## config.mk

```make
export PLATFORM = asap7
export DESIGN_NAME = btn_conditioner
export DESIGN_NICKNAME = d
export VERILOG_FILES = /design/src/rtl/btn_pkg.sv /design/src/rtl/btn_chan.sv /design/src/rtl/btn_conditioner.sv
export SDC_FILE = /design/constraint.sdc
export NUM_CORES = 1
export LEC_CHECK = 0
export BUFFER_PORTS_ARGS = -buffer_cell BUFx4_ASAP7_75t_R
export CAP_MARGIN = 20
export CORE_ASPECT_RATIO = 0.9
export CORE_MARGIN = 1
export CORE_UTILIZATION = 25
export CORNER = BC
export DETAILED_ROUTE_END_ITERATION = 10
export HOLD_SLACK_MARGIN = 15.0
export PLACE_DENSITY = 0.38
export SLEW_MARGIN = 15
export SYNTH_ARGS = -nofsm -noshare
export SYNTH_HDL_FRONTEND = slang
export SYNTH_SLANG_ARGS = --single-unit
```

## constraint.sdc

```tcl
# times in ps, capacitances in fF
create_clock -name Clk100M -period 200 [get_ports Clk100M]
set_input_delay 10 -clock Clk100M [delete_from_list [all_inputs] [get_ports Clk100M]]
set_output_delay 10 -clock Clk100M [all_outputs]
set_load 2 [all_outputs]
```

## src/rtl/btn_pkg.sv

```systemverilog
// Shared types and default timing constants for the pushbutton conditioner.
// Latency: n/a (package only).
// Backpressure: n/a (package only).
package btn_pkg;

    // Per-channel hold-to-repeat states
    typedef enum logic [1:0] {
        IDLE   = 2'd0,
        HOLD   = 2'd1,
        REPEAT = 2'd2
    } repeat_state_t;

    // Defaults sized for a 100 MHz system clock
    localparam int DEF_DEBOUNCE_CYCLES = 1000000;   // 10 ms
    localparam int DEF_REPEAT_DELAY    = 50000000;  // 500 ms before first repeat
    localparam int DEF_REPEAT_RATE     = 10000000;  // 100 ms between repeats
    localparam int DEF_CNT_W           = 26;

endpackage

```

## src/rtl/btn_chan.sv

```systemverilog
// One button channel: 2-flop sync, debounce, press/release pulses, optional repeat (BTN_AUTO_REPEAT_EN).
// Latency: raw edge in cycle 0 shows on level_o and the press/release pulse in cycle DEBOUNCE_CYCLES+2.
// Backpressure: none; pulses are one cycle wide and are not held for a consumer.
module btn_chan
    import btn_pkg::*;
#(
    parameter int DEBOUNCE_CYCLES = DEF_DEBOUNCE_CYCLES,
    parameter int CNT_W           = DEF_CNT_W
`ifdef BTN_AUTO_REPEAT_EN
    ,
    parameter int REPEAT_DELAY    = DEF_REPEAT_DELAY,
    parameter int REPEAT_RATE     = DEF_REPEAT_RATE
`endif
) (
    input  logic clk_i,
    input  logic rst_ni,
    input  logic raw_i,
    output logic level_o,
    output logic press_o,
    output logic release_o
);

    localparam logic [CNT_W-1:0] DB_LAST = CNT_W'(DEBOUNCE_CYCLES - 1);

    logic             sync1_q;
    logic             sync2_q;
    logic [CNT_W-1:0] cnt_q;
    logic [CNT_W-1:0] cnt_d;
    logic             level_q;
    logic             level_d;
    logic             accept;
    logic             press_acc;
    logic             rel_acc;
    logic             press_q;
    logic             release_q;

    // Debounce: count cycles the synced input disagrees with the stable level
    always_comb begin
        cnt_d   = cnt_q;
        level_d = level_q;
        accept  = 1'b0;
        if (sync2_q == level_q) begin
            cnt_d = '0;
        end else if (cnt_q == DB_LAST) begin
            level_d = sync2_q;
            cnt_d   = '0;
            accept  = 1'b1;
        end else begin
            cnt_d = cnt_q + 1'b1;
        end
    end

    assign press_acc = accept & sync2_q;
    assign rel_acc   = accept & ~sync2_q;

    // Synchroniser, debounce state and edge pulses; pulses coincide with the level change
    always_ff @(posedge clk_i or negedge rst_ni) begin
        if (!rst_ni) begin
            sync1_q   <= 1'b0;
            sync2_q   <= 1'b0;
            cnt_q     <= '0;
            level_q   <= 1'b0;
            press_q   <= 1'b0;
            release_q <= 1'b0;
        end else begin
            sync1_q   <= raw_i;
            sync2_q   <= sync1_q;
            cnt_q     <= cnt_d;
            level_q   <= level_d;
            press_q   <= press_acc;
            release_q <= rel_acc;
        end
    end

`ifdef BTN_AUTO_REPEAT_EN
    localparam logic [CNT_W-1:0] RD_LAST = CNT_W'(REPEAT_DELAY - 1);
    localparam logic [CNT_W-1:0] RR_LAST = CNT_W'(REPEAT_RATE - 1);

    repeat_state_t    state_q;
    logic [CNT_W-1:0] rcnt_q;
    logic             rep_q;

    // Hold-to-repeat FSM; an accepted release always wins over a due repeat pulse
    always_ff @(posedge clk_i or negedge rst_ni) begin
        if (!rst_ni) begin
            state_q <= IDLE;
            rcnt_q  <= '0;
            rep_q   <= 1'b0;
        end else begin
            rep_q <= 1'b0;
            if (rel_acc) begin
                state_q <= IDLE;
                rcnt_q  <= '0;
            end else begin
                case (state_q)
                    IDLE: begin
                        if (press_acc) begin
                            state_q <= HOLD;
                            rcnt_q  <= '0;
                        end
                    end
                    HOLD: begin
                        if (rcnt_q == RD_LAST) begin
                            rep_q   <= 1'b1;
                            rcnt_q  <= '0;
                            state_q <= REPEAT;
                        end else begin
                            rcnt_q <= rcnt_q + 1'b1;
                        end
                    end
                    REPEAT: begin
                        if (rcnt_q == RR_LAST) begin
                            rep_q  <= 1'b1;
                            rcnt_q <= '0;
                        end else begin
                            rcnt_q <= rcnt_q + 1'b1;
                        end
                    end
                    default: begin
                        state_q <= IDLE;
                        rcnt_q  <= '0;
                    end
                endcase
            end
        end
    end

    // Initial press only fires from IDLE, so the two pulse sources never overlap
    assign press_o = press_q | rep_q;
`else
    assign press_o = press_q;
`endif

    assign level_o   = level_q;
    assign release_o = release_q;

endmodule

```

## src/rtl/btn_conditioner.sv

```systemverilog
// NUM_BTNS independent button conditioners plus an any-press OR; repeat pulses need BTN_AUTO_REPEAT_EN.
// Latency: DEBOUNCE_CYCLES+2 cycles from a clean raw edge to level and pulse; any_press is same-cycle.
// Backpressure: none; all pulse outputs are single-cycle strobes.
module btn_conditioner
    import btn_pkg::*;
#(
    parameter int NUM_BTNS        = 3,
    parameter int DEBOUNCE_CYCLES = DEF_DEBOUNCE_CYCLES,
    parameter int REPEAT_DELAY    = DEF_REPEAT_DELAY,
    parameter int REPEAT_RATE     = DEF_REPEAT_RATE,
    parameter int CNT_W           = DEF_CNT_W
) (
    input  logic                Clk100M,
    input  logic                rst_n,
    input  logic [NUM_BTNS-1:0] btn_raw,
    output logic [NUM_BTNS-1:0] btn_level,
    output logic [NUM_BTNS-1:0] btn_press,
    output logic [NUM_BTNS-1:0] btn_release,
    output logic                any_press
);

    localparam longint CNT_MAX = (longint'(1) << CNT_W) - longint'(1);

    // Counters must be able to reach every programmed terminal count
    if (DEBOUNCE_CYCLES < 2 || DEBOUNCE_CYCLES > CNT_MAX ||
        REPEAT_DELAY < 1 || REPEAT_DELAY > CNT_MAX ||
        REPEAT_RATE < 1 || REPEAT_RATE > CNT_MAX) begin : g_bad_cfg
        $error("btn_conditioner: timing parameter out of range for CNT_W");
    end

    for (genvar gi = 0; gi < NUM_BTNS; gi++) begin : g_chan
        btn_chan #(
            .DEBOUNCE_CYCLES (DEBOUNCE_CYCLES),
            .CNT_W           (CNT_W)
`ifdef BTN_AUTO_REPEAT_EN
            ,
            .REPEAT_DELAY    (REPEAT_DELAY),
            .REPEAT_RATE     (REPEAT_RATE)
`endif
        ) u_chan (
            .clk_i     (Clk100M),
            .rst_ni    (rst_n),
            .raw_i     (btn_raw[gi]),
            .level_o   (btn_level[gi]),
            .press_o   (btn_press[gi]),
            .release_o (btn_release[gi])
        );
    end

    assign any_press = |btn_press;

endmodule
```

==> qor.yml, run 1 <==
status: "finished clean"
path_cells: "OR5x1 > BUFx6f > OR3x2 > OR3x1 > OA211x2"
synth_largest_area_cell: "DFFASRHQNx1"
fin_nets: 659
die-area_um2: 363.1
io_pins: 15
tightest_slew_ps: 110.7
synthArstFlopShare: 1.000
die_y_um: 18.18
start_util: 0.2546
mostFrequentLayoutCells: "DFFASRHQNx1, TIEHIx1, BUFx3"
ant_nets: 0
r2r_start: "g_chan[1].u_chan.cnt_q[0]$_DFF_PN0_"
fin_crit_ps: 197.1
slowest_stage: "DFFASRHQNx1"
drc: 0
cp.required_ps: 246
critPathMaxStageDelay_ps: 45
seq_area_frac_synth: 0.4849
areaGrowthSynthToFinish_pct: 22.58
startpoint_type: "flop"
crit_arrival_ps: 244
setup_viol: 0
cts.htree.levels: 3
fin_skew_ps: 3.777
syn_avg_cell_area_um2: 0.1524
path_delay_family: "simple AND/OR/NAND/NOR gates"
wl_per_cell_um: 2.004
gp_congestion: 0.5436
coreArea_um2: 285.6
grt_overflow: 0
maxCapViolCount: 0
synth_top_flop_cell: "DFFASRHQNx1"
ys_ff_latch: 93
drtIter0Drc: 110
critical_path_class: "flop to flop"
cts_buffer_depth: 2
gr-usage-all-layers: 0.05383
drv_slew: 0
wl_m4_um: 57
rows: 59
dpl.hpwl_mm: 1.113
rsz0062_at_grt: "yes"
drive_gt1_frac: 0.2933
leakage_nw: 45.92
cts_root_buf: "BUFx4"
hold_violations: 0
cts.sinks: 93
grt_pass1_vias: 4905
r2r-end: "g_chan[1].u_chan.cnt_q[20]$_DFF_PN0_"
synth_area_um2: 72.71
fin_crit_sh: 0.9856
clock.fmax_ghz: 5.073
vias: 5148
yosysWarnings: 1
dr.pass1.iters: 4
p_total_mw: 0.9047
routed_wl_mm: 1.555
numCtsBuffers: 9
worst_ir_drop_vdd_uv: 4376
reg2reg_depth: 5
postSynthCellCount: 477
dr_wl_m3_um: 769
post-route-util: 0.3121
cts_tree: "done"
routed_via_density: 6.634
synth_area_leaders: "DFFASRHQNx1, OAI21x1, AND3x1, AND4x1, OR4x1"
whs_ps: 18.16
dieWidth_um: 19.98
grt_pass1_wl_mm: 2.515
hp-class: "primary input to asynchronous set/reset pin"
cp-end-kind: "flop"
ys_types: 31
pwr_density_cell_mw_per_mm2: 10150
rrSetupSlack_ps: 3
grt_max_degree: 44
cts.clk_slew.worst_paths_ps: 21
wl_m2_um: 704
crit_buf_inv: 1
synth_top_area_frac: 0.4849
portBuffers: 14
relSlewSlack: 0.6541
insertion_delay_ps: 50
diodes: 0
crit_fanout: 6
## state kept, by name, summed over array words and instances, names as in the netlist
| register | count |
|---|---|
| g_chan.u_chan.cnt_q | 78 |
| g_chan.u_chan.level_o | 3 |
| g_chan.u_chan.press_o | 3 |
| g_chan.u_chan.release_o | 3 |
| g_chan.u_chan.sync1_q | 3 |
| g_chan.u_chan.sync2_q | 3 |
## final cells by class
class                      instances  area, um^2
fill                            1327       196.5
sequential                        93       35.25
multi-input combinational        312       33.55
timing repair buffer             105       9.521
tie                               93       4.068
tap                              118       3.441
inverter                          40       1.750
clock buffer                      12       1.298
clock inverter                     3      0.2479
## report_power, final
part	internal, mW	switching, mW
clock	0.163	0.242
combinational	0.0339	0.0571
sequential	0.403	0.00505
## logic make-up after synthesis
logic type / after synthesis / share of synthesized area
buf+inv: 71 / 0.05755
compound gates: 71 / 0.1239
other cells: 1 / 0.0006016
xor+xnor: 12 / 0.02647
simple gates: 229 / 0.3066
flops: 93 / 0.4849
## cell usage after synthesis (all sizes together), types with 3 or more instances
master	count
XOR2	9
AND3	36
OAI21	34
DFFASRHQN	93
AND4	28
NOR3	8
BUF	31
AOI21	10
OR3	36
OR2	21
OR5	14
OR4	29
NOR2	12
AO31	4
AND5	6
OA211	13
INV	40
AO21	5
AND2	9
XNOR2	3
NAND2	29
## stage by stage
stage	instances	TNS [ps]	area, um^2	worst slack, ps
after floorplan	569	0	76.76	0.6739
after global placement	738	0	85.53	5.249
after detailed placement	738	0	85.53	3.743
after CTS	772	0	88.46	0.2222
final	776	0	89.13	2.873
after global routing	776	-0.4050	89.13	-0.4050
## per-layer routing
layer  share of wire  global-route usage  vias up
M4             0.037             0.01548       16
M2              0.45              0.1262     3031
M3              0.49              0.1084      131
M1                 -                   -     1970
M7                 0                   0        -
M6                 0                   0        0
M5             0.015             0.01233        0
## repair_timing
item,CTS,global route
setup buffers,0,4
resized for setup,0,7
endpoints found under the hold margin,96,0
setup endpoints to repair,0,24
hold buffers,19,0
## how the worst max path moves through the flow
stage                                                    from                                    to  depth (start not counted)
after floorplan           g_chan[1].u_chan.cnt_q[6]$_DFF_PN0_  g_chan[1].u_chan.cnt_q[25]$_DFF_PN0_                          5
after global placement    g_chan[2].u_chan.cnt_q[0]$_DFF_PN0_  g_chan[2].u_chan.cnt_q[25]$_DFF_PN0_                          5
after detailed placement  g_chan[1].u_chan.cnt_q[0]$_DFF_PN0_  g_chan[1].u_chan.cnt_q[20]$_DFF_PN0_                          5
after CTS                 g_chan[0].u_chan.cnt_q[9]$_DFF_PN0_  g_chan[0].u_chan.cnt_q[13]$_DFF_PN0_                          4
after global routing      g_chan[1].u_chan.cnt_q[4]$_DFF_PN0_  g_chan[1].u_chan.cnt_q[20]$_DFF_PN0_                          5
final                     g_chan[1].u_chan.cnt_q[0]$_DFF_PN0_  g_chan[1].u_chan.cnt_q[20]$_DFF_PN0_                          5
## worst register-to-register path, stage delays in order (launching register included)
cell	delay [ps]
DFFASRHQNx1	45
OR5x1	45
BUFx6f	20
OR3x2	31
OR3x1	27
OA211x2	27
Power figures use the tool's default switching activity.
==> run 2, diff against run 1 <==
--- a/config.mk
+++ b/config.mk
@@ -13,7 +13,7 @@
 export CORNER = BC
 export DETAILED_ROUTE_END_ITERATION = 10
 export HOLD_SLACK_MARGIN = 15.0
-export PLACE_DENSITY = 0.38
+export PLACE_DENSITY = 0.52
 export SLEW_MARGIN = 15
 export SYNTH_ARGS = -nofsm -noshare
 export SYNTH_HDL_FRONTEND = slang
==> qor.yml, run 2 (same netlist as run 1, synthesis figures left out) <==
status: "finished clean"
vias: 5228
clock.fmax_ghz: 5.094
drive_gt1_frac: 0.2859
cts_tree: "done"
drc: 0
routed_wl_mm: 1.463
p_total_mw: 0.9560
areaGrowthSynthToFinish_pct: 22.42
crit_fanout: 8
tns_ps: 0
startpoint_type: "flop"
portBuffers: 14
maxCapViolCount: 0
largest_reg_flops: 78
grt_pass1_wl_mm: 2.400
start_util: 0.2546
gp_congestion: 0.5362
worst_ir_drop_vdd_uv: 4476
fin_skew_ps: 4.378
mostFrequentLayoutCells: "DFFASRHQNx1, TIEHIx1, BUFx3"
coreArea_um2: 285.6
post-route-util: 0.3117
drv_slew: 0
cp-end-kind: "flop"
dr_wl_m3_um: 726
crit_top_cell: "OR5x1"
dieWidth_um: 19.98
rsz0062_at_grt: "no"
die_y_um: 18.18
cts.htree.levels: 3
fin_crit_sh: 0.9815
path_cells: "OR5x1 > OR5x1 > OA31x2 > OA211x2"
place_inst: 736
top_layer: "M5"
dr.pass1.iters: 4
hp-class: "primary input to flop"
grt_pass1_vias: 4825
tightest_slew_ps: 127.6
cts.sinks: 93
die-area_um2: 363.1
io_pins: 15
critPathMaxStageDelay_ps: 48
wl_m2_um: 631
critical_path_class: "flop to flop"
cts_root_buf: "BUFx4"
wl_m4_um: 91
gr-usage-all-layers: 0.05024
grt_max_degree: 39
dpl.hpwl_mm: 1.052
hold_violations: 0
ant_nets: 0
finalNonFillerCells: 772
cts.clk_slew.worst_paths_ps: 22
rows: 59
cp.required_ps: 246
drtIter0Drc: 114
cts_buffer_depth: 2
crit_arrival_ps: 243
fin_nets: 655
slowest_stage: "DFFASRHQNx1"
insertion_delay_ps: 50
routed_via_density: 6.772
leakage_nw: 45.15
numCtsBuffers: 9
pwr_density_cell_mw_per_mm2: 10740
setup_viol: 0
regMostFlops: "g_chan.u_chan.cnt_q"
relSlewSlack: 0.6012
wl_per_cell_um: 1.895
fin_crit_ps: 196.3
diodes: 0
grt_overflow: 0
[run 2: critical path, delay by kind of cell, from the launching register on]
family | cells | cell delay, ps
compound gates | 2 | 59
flops | 1 | 48
simple gates | 2 | 84
[run 2: layout make-up]
class                      count  area, um^2
timing repair buffer         101       9.040
tap                          118       3.441
clock buffer                  12       1.560
fill                        1313       196.6
tie                           93       4.068
multi-input combinational    312       33.39
clock inverter                 3      0.5103
inverter                      40       1.750
sequential                    93       35.25
[run 2: per-layer routing]
metal	track usage	vias up
M1	-	1962
M2	0.1217	3028
M3	0.1008	222
M4	0.01442	16
M5	0.007535	0
M6	0	0
M7	0	-
[run 2: worst paths after layout]
check | slack (ps) | cells past startpoint | startpoint | to
setup reg to reg | 4 | 4 | g_chan[1].u_chan.cnt_q[3]$_DFF_PN0_ | g_chan[1].u_chan.cnt_q[14]$_DFF_PN0_
max in group asynchronous | 140 | 5 | rst_n | g_chan[1].u_chan.sync2_q$_DFF_PN0_
hold / removal | 22 | 6 | btn_raw[0] | g_chan[0].u_chan.sync1_q$_DFF_PN0_
setup / recovery | 4 | 4 | g_chan[1].u_chan.cnt_q[3]$_DFF_PN0_ | g_chan[1].u_chan.cnt_q[14]$_DFF_PN0_
min in group asynchronous | 28 | 6 | rst_n | g_chan[1].u_chan.sync1_q$_DFF_PN0_
hold reg to reg | 31 | 1 | g_chan[1].u_chan.sync1_q$_DFF_PN0_ | g_chan[1].u_chan.sync2_q$_DFF_PN0_
[run 2: metrics by stage]
step	hold WS (ps)	instance area, um^2	setup slack [ps]
6_report	22.09	89.01	3.694
2_1_floorplan	-6.904	76.76	0.6739
3_5_place_dp	16.29	85.23	2.520
5_1_grt	19.79	89.01	0.02132
3_3_place_gp	16.27	85.23	6.861
4_1_cts	19.81	88.76	1.700
[run 2: report_power, final]
part	total [mW]	switching, mW	internal, mW	leakage [nW]
Combinational	0.0899	0.0566	0.0333	34.2
Clock	0.457	0.248	0.210	1.53
Sequential	0.409	0.00527	0.403	9.42
[run 2: repair_timing]
action / CTS / global route
pin swaps: 1 / 2
hold buffers: 20 / 0
setup buffers: 0 / 1
resized for setup: 0 / 3
setup endpoints to repair: 1 / 15
endpoints found under the hold margin: 47 / 0
==> run 3, diff against run 2 <==
--- a/config.mk
+++ b/config.mk
@@ -5,13 +5,13 @@
 export SDC_FILE = /design/constraint.sdc
 export NUM_CORES = 1
 export LEC_CHECK = 0
-export BUFFER_PORTS_ARGS = -buffer_cell BUFx4_ASAP7_75t_R
 export CAP_MARGIN = 20
 export CORE_ASPECT_RATIO = 0.9
 export CORE_MARGIN = 1
 export CORE_UTILIZATION = 25
 export CORNER = BC
 export DETAILED_ROUTE_END_ITERATION = 10
+export DONT_BUFFER_PORTS = 1
 export HOLD_SLACK_MARGIN = 15.0
 export PLACE_DENSITY = 0.52
 export SLEW_MARGIN = 15
==> qor.yml, run 3 (same netlist as run 1, synthesis figures left out) <==
drive_gt1_frac: 0.2811
cts_root_buf: "BUFx4"
routed_via_density: 6.743
leakage_nw: 44.98
coreArea_um2: 285.6
combPwrFrac: 0.092
areaGrowthSynthToFinish_pct: 21.66
startpoint_type: "flop"
diodes: 0
wl_per_cell_um: 1.879
grt_pass1_vias: 4835
fin_area_um2: 88.46
cp-end-kind: "flop"
status: "finished clean"
place_area_um2: 84.10
drtIter0Drc: 154
drv_slew: 0
clkPwrFrac: 0.488
fin_crit_sh: 0.9825
pre_cts_slack_ps: 6.045
p_sw_mw: 0.3144
cts_tree: "done"
hp-class: "primary input to asynchronous set/reset pin"
dieWidth_um: 19.98
dpl.hpwl_mm: 1.024
grtUsagem2: 0.1171
cts.clk_slew.worst_paths_ps: 22
largest_reg_flops: 78
start_util: 0.2546
grt_max_degree: 94
mostFrequentLayoutCells: "DFFASRHQNx1, TIEHIx1, BUFx3"
fin_skew_ps: 3.817
numCtsBuffers: 9
worst_ir_drop_vdd_uv: 4575
grt_pass1_wl_mm: 2.325
cts_buffer_depth: 2
rrSetupSlack_ps: 3
crit_start: "g_chan[0].u_chan.cnt_q[0]$_DFF_PN0_"
fin_nets: 651
io_pins: 15
clock.fmax_ghz: 5.089
tns_ps: 0
crit_fanout: 10
tightest_slew_ps: 147.0
maxCapViolCount: 0
portBuffers: 0
crit_arrival_ps: 234
rows: 59
regMostFlops: "g_chan.u_chan.cnt_q"
hold_violations: 0
top_usage_layer: "M2"
drc: 0
routed_wl_mm: 1.445
dr.pass1.iters: 4
grt_overflow: 0
vias: 5185
die-area_um2: 363.1
gp_congestion: 0.5445
r2r_start: "g_chan[0].u_chan.cnt_q[0]$_DFF_PN0_"
swShare: 0.3237
seqPwrFrac: 0.421
setup_viol: 0
rsz0062_at_grt: "no"
cp.required_ps: 237
m4_usage: 0.01230
p_int_mw: 0.6568
cts.htree.levels: 3
die_y_um: 18.18
timing.final.ws_setup_ps: 3.500
cts.sinks: 93
fin_crit_ps: 196.5
ant_nets: 0
relSlewSlack: 0.5408
insertion_delay_ps: 51
use_m3: 0.09901
pwr_density_cell_mw_per_mm2: 10980
gr-usage-all-layers: 0.04938
critical_path_class: "flop to flop"
## run 3: cell count changes in the layout (fill, tap and decap cells not counted), moves of 2 or more
cell   before  now
BUFx3      62   67
OR4x2       4    2
OR4x1      25   27
BUFx4      23    9
INVx5       1    3
BUFx2      20   24
BUFx8       1    5
## run 3: worst max-delay path, stage by stage (launching register included)
cell         delay (ps)
DFFASRHQNx1          47
OR5x1                40
BUFx6f               19
OR3x2                33
XOR2x2               28
AND2x2               14
## run 3: final cells by class
| type | count | area (um^2) |
|---|---|---|
| tie cells | 93 | 4.068 |
| inverters | 40 | 1.750 |
| well taps | 118 | 3.441 |
| multi-input cells | 312 | 33.42 |
| clock inverters | 3 | 0.3062 |
| flip-flops and latches | 93 | 35.25 |
| repair buffers | 97 | 8.544 |
| fillers | 1262 | 197.1 |
| clock buffers | 13 | 1.677 |
## run 3: power by group through the flow
stage	logic, mW	clock network, mW	registers (mW)
floorplan	0.0461	0	0.425
global placement	0.0607	0	0.422
detailed placement	0.0610	0	0.422
CTS	0.0874	0.484	0.409
global route	0.0945	0.502	0.409
finish	0.0889	0.474	0.409
## run 3: final timing paths
kind | depth (start not counted) | to
worst max-delay path | 5 | g_chan[0].u_chan.cnt_q[13]$_DFF_PN0_
worst min-delay path | 5 | g_chan[2].u_chan.cnt_q[16]$_DFF_PN0_
worst max register to register | 5 | g_chan[0].u_chan.cnt_q[13]$_DFF_PN0_
worst min register to register | 1 | g_chan[0].u_chan.sync2_q$_DFF_PN0_
max in group asynchronous | 5 | g_chan[0].u_chan.cnt_q[18]$_DFF_PN0_
min in group Clk100M | 7 | g_chan[2].u_chan.sync1_q$_DFF_PN0_
## run 3: through the flow
| step | total power [mW] | cells | hold slack [ps] | util |
|---|---|---|---|---|
| floorplan | 0.4715 | 569 | -6.904 | - |
| global placement | 0.4827 | 726 | 0.08015 | 0.2945 |
| detailed placement | 0.4832 | 726 | 0.07063 | 0.2945 |
| CTS | 0.9803 | 768 | 15.89 | 0.3088 |
| global route | 1.006 | 769 | 15.40 | 0.3097 |
| finish | 0.9713 | 769 | 11.49 | 0.3097 |
## run 3: per-layer routing
| layer | wire [um] | up-vias |
|---|---|---|
| M1 | - | 1955 |
| M2 | 611 | 2990 |
| M3 | 723 | 219 |
| M4 | 86 | 21 |
| M5 | 24 | 0 |
| M6 | 0 | 0 |
| M7 | 0 | - |
## run 3: what timing repair did
| item | CTS | global route |
|---|---|---|
| setup buffers | 0 | 1 |
| hold buffers | 26 | 0 |
| setup endpoints to repair | 0 | 11 |
| hold endpoints to repair | 96 | 0 |
